### config.mk
export PLATFORM = ihp-sg13g2
export DESIGN_NAME = alu_arbiter
export DESIGN_NICKNAME = d
export VERILOG_FILES = /design/src/rtl/alu_arbiter.sv
export SDC_FILE = /design/constraint.sdc
export NUM_CORES = 1
export LEC_CHECK = 0
export BUFFER_PORTS_ARGS = -buffer_cell sg13g2_buf_2
export CORE_AREA = 18 18 103 106
export CTS_CLUSTER_DIAMETER = 80
export DETAILED_ROUTE_END_ITERATION = 6
export DIE_AREA = 0 0 121 124
export GPL_TIMING_DRIVEN = 0
export PLACE_DENSITY_LB_ADDON = 0.2
export SETUP_SLACK_MARGIN = 0.5
export SYNTH_ARGS = -nofsm -noshare
export SYNTH_HDL_FRONTEND = slang
export SYNTH_SLANG_ARGS = --single-unit
### constraint.sdc
create_clock -name clk -period 1.5 [get_ports clk]
set_clock_uncertainty 0.2 [all_clocks]
set_input_delay 0.375 -clock clk [delete_from_list [all_inputs] [get_ports clk]]
set_output_delay 0.375 -clock clk [all_outputs]
set_load 0.02 [all_outputs]
### src/rtl/alu_arbiter.sv
// Purpose : round-robin arbiter sharing one ALU between two requesters, one op in flight at a time.
// Latency : accept edge -> rsp_valid high ALU_LAT edges later; one op per ALU_LAT+2 cycles at best.
// Backpr. : readies are low outside IDLE; the response holds stable until rsp_ready, then returns to IDLE.
//
// Ports:
//   clk, reset                 clock; asynchronous active-low reset
//   req{0,1}_valid/ready       request handshake (ready is combinational in IDLE)
//   req{0,1}_A/B/opcode        request operands and opcode
//   rsp_valid/ready            response handshake
//   rsp_id/result/flags        requester id, captured result, {carryout,overflow,zero}
//   alu_A/B/opcode             registered operands/opcode driven to the ALU
//   alu_result/carryout/overflow/zero  ALU outputs, sampled ALU_LAT edges after issue
module alu_arbiter #(
  parameter int NUMBITS = 8,
  parameter int ALU_LAT = 1
) (
  input  logic               clk,
  input  logic               reset,
  input  logic               req0_valid,
  output logic               req0_ready,
  input  logic [NUMBITS-1:0] req0_A,
  input  logic [NUMBITS-1:0] req0_B,
  input  logic [2:0]         req0_opcode,
  input  logic               req1_valid,
  output logic               req1_ready,
  input  logic [NUMBITS-1:0] req1_A,
  input  logic [NUMBITS-1:0] req1_B,
  input  logic [2:0]         req1_opcode,
  output logic               rsp_valid,
  input  logic               rsp_ready,
  output logic               rsp_id,
  output logic [NUMBITS-1:0] rsp_result,
  output logic [2:0]         rsp_flags,
  output logic [NUMBITS-1:0] alu_A,
  output logic [NUMBITS-1:0] alu_B,
  output logic [2:0]         alu_opcode,
  input  logic [NUMBITS-1:0] alu_result,
  input  logic               alu_carryout,
  input  logic               alu_overflow,
  input  logic               alu_zero
);

  localparam int CNT_W = (ALU_LAT > 1) ? $clog2(ALU_LAT) : 1;

  typedef enum logic [1:0] {
    S_IDLE = 2'd0,
    S_WAIT = 2'd1,
    S_RESP = 2'd2
  } state_t;

  state_t             r_state;
  state_t             w_state_nxt;
  logic [CNT_W-1:0]   r_cnt;
  logic               r_ptr;       // 0: req0 has priority on a tie, 1: req1
  logic               r_id;
  logic [NUMBITS-1:0] r_alu_a;
  logic [NUMBITS-1:0] r_alu_b;
  logic [2:0]         r_alu_op;
  logic               r_rsp_vld;
  logic [NUMBITS-1:0] r_rsp_res;
  logic [2:0]         r_rsp_flg;

  logic               w_gnt0;
  logic               w_gnt1;
  logic               w_accept;
  logic               w_capture;

  // State register
  always_ff @(posedge clk or negedge reset) begin
    if (!reset) begin
      r_state <= S_IDLE;
    end else begin
      r_state <= w_state_nxt;
    end
  end

  // Next-state, grant and strobe decode
  always_comb begin
    w_state_nxt = r_state;
    w_gnt0      = 1'b0;
    w_gnt1      = 1'b0;
    w_accept    = 1'b0;
    w_capture   = 1'b0;
    case (r_state)
      S_IDLE: begin
        // A lone requester always wins; the pointer only breaks ties.
        if (req0_valid && (!req1_valid || !r_ptr)) begin
          w_gnt0 = 1'b1;
        end else if (req1_valid) begin
          w_gnt1 = 1'b1;
        end
        if (w_gnt0 || w_gnt1) begin
          w_accept    = 1'b1;
          w_state_nxt = S_WAIT;
        end
      end
      S_WAIT: begin
        if (r_cnt == '0) begin
          w_capture   = 1'b1;
          w_state_nxt = S_RESP;
        end
      end
      S_RESP: begin
        if (rsp_ready) begin
          w_state_nxt = S_IDLE;
        end
      end
      default: begin
        w_state_nxt = S_IDLE;
      end
    endcase
  end

  // Datapath: issue registers, latency counter, pointer and response capture
  always_ff @(posedge clk or negedge reset) begin
    if (!reset) begin
      r_cnt     <= '0;
      r_ptr     <= 1'b0;
      r_id      <= 1'b0;
      r_alu_a   <= '0;
      r_alu_b   <= '0;
      r_alu_op  <= '0;
      r_rsp_vld <= 1'b0;
      r_rsp_res <= '0;
      r_rsp_flg <= '0;
    end else begin
      if (w_accept) begin
        r_alu_a  <= w_gnt1 ? req1_A      : req0_A;
        r_alu_b  <= w_gnt1 ? req1_B      : req0_B;
        r_alu_op <= w_gnt1 ? req1_opcode : req0_opcode;
        r_id     <= w_gnt1;
        r_ptr    <= w_gnt0;   // hand priority to the requester that just lost
        r_cnt    <= CNT_W'(ALU_LAT - 1);
      end else if (r_state == S_WAIT && r_cnt != '0) begin
        r_cnt <= r_cnt - 1'b1;
      end

      if (w_capture) begin
        r_rsp_vld <= 1'b1;
        r_rsp_res <= alu_result;
        r_rsp_flg <= {alu_carryout, alu_overflow, alu_zero};
      end else if (r_state == S_RESP && rsp_ready) begin
        r_rsp_vld <= 1'b0;
      end
    end
  end

  // Readies are forced low while reset is held so every output reads 0 in reset.
  assign req0_ready = w_gnt0 & reset;
  assign req1_ready = w_gnt1 & reset;

  assign rsp_valid  = r_rsp_vld;
  assign rsp_id     = r_id;
  assign rsp_result = r_rsp_res;
  assign rsp_flags  = r_rsp_flg;
  assign alu_A      = r_alu_a;
  assign alu_B      = r_alu_b;
  assign alu_opcode = r_alu_op;

endmodule
==> After elaboration in Yosys (flattened, before gate mapping) <==
Cells that the tools add are included.
{ "word_totals": {"output_inout_bits": 34, "regBits": 36, "word_cells": 51, "in_bits": 54} }
{ "op_classes": {"bitwise_logic": 2, "eq_ne": 5, "addsub": 1, "n_reduce_logical": 11, "muxes": 22} }
{ "ops": {"columns": ["op", "n"], "rows": [
  ["$mux W8", 2],
  ["$mux W1", 15],
  ["$mux W2", 3],
  ["$ne A2 B2 Y1 const B", 3],
  ["$pmux W2 S3", 1],
  ["$reduce_bool A2 Y1", 2],
  ["$logic_and A1 B1 Y1", 3],
  ["$mux W3", 1],
  ["$reduce_and A3 Y1", 1],
  ["$and A1 B1 Y1", 2],
  ["$eq A2 B1 Y1 const B", 1],
  ["$eq A2 B2 Y1 const B", 1],
  ["$logic_not A1 Y1", 2],
  ["$logic_not A2 Y1", 1],
  ["$logic_or A1 B1 Y1", 2],
  ["$sub A1 B1 Y1 const B", 1]
]} }

==> Longest topological paths before layout <==
{ "logic_depth": {"ltp_word": 9, "ltp_mapped": 6, "mapped_depth_nobuf": 4} }

==> Least setup slack after synthesis <==
OpenSTA, ideal clock, no wires.
{ "synth_path": {"path_kind": "input to output", "startpoint": "input req0_valid", "endpoint": "output req1_ready", "arrival_ns": 0.838, "setup_slack_ns": 0.087, "n_path_buf": 2, "stages": 5, "path_cell_list": "nand2b_1 > and3_1 > buf_8 > buf_16 > and2_1"} }
{ "synth_via": {"elab_chain_cells": 5} }
{ "synth_rtl": {"columns": ["item", "line_no", "source"], "rows": [
  ["from (decl)", "19", "input logic req0_valid,"],
  ["$logic_and A1 B1 Y1", "87", "if (req0_valid && (!req1_valid || !r_ptr)) begin"],
  ["$mux W1", "87", null],
  ["$mux W1 (2 in series)", "84", "case (r_state)"],
  ["$and A1 B1 Y1", "150", "assign req1_ready = w_gnt1 & reset;"],
  ["to (decl)", "25", "output logic req1_ready,"]
]} }
No other way between the ends. The select of a mux whose other input is x is not followed.

==> Worst setup path in the final report <==
{ "layout_path": {"startpoint": "register r_ptr", "endpoint": "output req1_ready"} }
{ "layout_via": {"elab_chain_cells": 7} }
{ "layout_rtl": {"columns": ["item", "line_no", "source"], "rows": [
  ["from (decl)", "54", "logic r_ptr;"],
  ["from (signal assigned)", "132", "r_ptr <= w_gnt0;"],
  ["$logic_not A1 Y1", "87", null],
  ["$logic_or A1 B1 Y1", "87", null],
  ["$logic_and A1 B1 Y1", "87", null],
  ["$mux W1", "87", null],
  ["$mux W1 (2 in series)", "84", null],
  ["$and A1 B1 Y1", "150", null]
]} }
No other way between the ends. The select of a mux whose other input is x is not followed.

==> run metrics <==
fin area=roughly 0.0054 mm²; Tot Pwr=roughly 5.5 mW; CP Data Arrival Time=just over 1 ns; GRT Overall Usage=0.0692; DRC=0; first-pass GRT wire length=between 10000 and 15000 µm; Rel. slew slack=0.905; endpoint class of the critical path=output pin; status=finished, violations left; CTS tree=built; DRT antenna net count=0; Yosys top cell by area=dfrbpq_1; share of cells above drive strength 1=0.568; standby leakage power=between 150 and 200 nW; Worst Hold Class=flip-flop to flip-flop; Post-DP Area=about 0.0041 mm²; Synth Register Bits=36; drt first pass iters=4; DP HPWL=about 5700 µm; Max IR drop VDD=between 8 and 9 mV; GRT overflow=0; Layout Nets=roughly 370; dominant cells by area after synthesis=dfrbpq_1 (56%), a21oi_2 (8.4%), a22oi_1 (6.6%); DRC marker count from the first detailed-route iteration=between 70 and 80; Metal2 Wirelength=about 5000 µm; Crit Path Max Fanout=2; pin count of the biggest net entering global routing=9; max-fanout violation count=0; main combinational cell family by area after synthesis=compound AO/OA/AOI/OAI gates; Worst-Skew Late Latency=about 0.22 ns; Worst Setup Start Kind=flip-flop; f_max=~620 MHz; max-slew violations=0; Worst-Margin Slew=0.238 ns; Mapped Cells=around 160; Syn Nets=around 210; antenna fix cells=0; commonest register cell after synthesis=dfrbpq_1; Synth warnings=1; DR vias/cell=between 5 and 6; height of the die=about 120 µm; most common cell in the netlist=dfrbpq_1; Setup violations, final=2; synth-to-layout area growth=74.3%; port bufs=just under 90; Avg Cell Area, Syn=19.9 µm²; minimum clock period=between 1.5 and 2 ns; Initial Util=0.425; multiplexer area fraction after synthesis=0.0639; Mapped Area=approximately 0.0031 mm²; routed wl Metal4=75 µm; GPL Wtd Cong=0.508; Crit path required time=approximately 0.9 ns; Sink Count=36; synth cell count leaders=dfrbpq_1 (36), inv_1 (21), nand2_1 (20), a22oi_1 (19), a21oi_2 (18); num rows=23; highest routed layer=Metal4; CTS Root Buffer Type=buf_4; top cell type's share of synthesized area=0.565; WL/cell=approximately 26 µm; clock buffer depth=2; Tapcells=0; full die area=about 0.015 mm²; XOR/XNOR Fraction of Synth Area=0; Synth cell types=22; fin worst setup slack=-0.101 ns; Max-Cap Viols=0; worst setup path class=flip-flop to output pin; complex-gate fraction of the synthesized area=0.178; failing checks=negative setup slack; die width=roughly 120 µm; RSZ-0062 raised after global routing=yes; Simple-Gate Fraction of Synth Area=0.0860; Clk pin slew, worst setup/hold paths=0.04 ns; initial antenna violation count=0; Metal3 wire len=just over 3000 µm; CTS Buf Count=9; sequential area share after synthesis=0.565; Final Hold Viols=0; Final Cycle Share=1.07; routed wire length=~8100 µm; Pwr Density=~1000 mW/mm²; vias in the first global route=roughly 1600; htree depth=3; Vias=~1600; core area=around 0.0073 mm²; # IOs=~90
## worst max-delay path: stages (launching register included)
cell,delay [ns]
dfrbpq_2,0.19
nand2b_1,0.09
and3_1,0.15
buf_8,0.09
buf_16,0.06
buf_16,0.06
and2_2,0.10
buf_8,0.07
## cell type report
cell class | instances | area (µm²)
inverter | 21 | 114
clock buffer | 9 | 131
clock inverter | 4 | 21.8
timing repair buffer | 145 | 2040
multi-input combinational | 89 | 1030
sequential | 36 | 1820
fill | 302 | 1900
buffer | 11 | 285
## layout by cell type, fill, tap and decap left out
cell,instances
buf_2,55
buf_8,49
buf_1,41
dfrbpq_2,33
inv_1,25
nand2_1,20
a22oi_1,19
a21oi_2,18
buf_4,13
mux2_1,11
buf_16,7
o21ai_1,4
a21oi_1,3
dfrbpq_1,3
nor2_2,2
nand2b_1,2
and3_1,2
nand3_1,2
a21o_1,2
and4_2,1
and2_2,1
nor2b_1,1
nor2_1,1
## final timing paths
kind | endpoint | slack (ns) | cells after the start | from
worst max-delay path | req1_ready | -0.10 | 7 | r_ptr$_DFFE_PN0P_
worst min-delay path | alu_B[1]$_DFFE_PN0P_ | 0.11 | 2 | alu_B[1]$_DFFE_PN0P_
worst max register to register | alu_B[7]$_DFFE_PN0P_ | 0.16 | 8 | r_ptr$_DFFE_PN0P_
worst min register to register | alu_B[1]$_DFFE_PN0P_ | 0.11 | 2 | alu_B[1]$_DFFE_PN0P_
max in group asynchronous | rsp_id$_DFFE_PN0P_ | 0.49 | 4 | reset
min in group asynchronous | alu_opcode[0]$_DFFE_PN0P_ | 0.25 | 3 | reset
## flip-flops by register name, indices dropped and copies added, names as in the netlist
name / count
alu_A: 8
alu_B: 8
rsp_result: 8
alu_opcode: 3
rsp_flags: 3
r_state: 2
r_cnt: 1
r_ptr: 1
rsp_id: 1
rsp_valid: 1
## where the power goes
| group | internal, mW | switching, mW | total [mW] |
|---|---|---|---|
| registers | 2.01 | 0.229 | 2.24 |
| clock network | 0.228 | 0.229 | 0.457 |
| logic | 1.75 | 1.02 | 2.77 |
## cell families after synthesis
kind of cell | Yosys count
multiplexers | 11
buffers and inverters | 32
AND/OR/NAND/NOR | 32
AO/OA/AOI/OAI | 46
flip-flops | 36
## layer usage
layer   up-vias  GRT usage
Metal5        -          0
Metal4        0          0
Metal2      691      0.185
Metal3       16      0.100
Metal1      876          -
## metrics by stage
step | instances | utilization | hold WS (ns) | TNS, ns | setup WS [ns]
5_1_grt | 315 | 0.742 | 0.100 | -0.207 | -0.153
2_1_floorplan | 157 | - | 0.0795 | 0 | 0.115
3_5_place_dp | 260 | 0.557 | 0.0880 | -2.34 | -0.478
6_report | 315 | 0.742 | 0.113 | -0.102 | -0.101
3_3_place_gp | 244 | 0.541 | 0.0843 | -0.498 | -0.298
4_1_cts | 294 | 0.698 | 0.100 | -0.144 | -0.0843
## timing repair
item,4_1_cts,5_1_grt
hold buffers,0,0
pin swaps,3,5
setup endpoints to repair,89,84
resized for setup,99,14
setup buffers,21,21
Note: power is estimated with default switching activity, not from simulation.
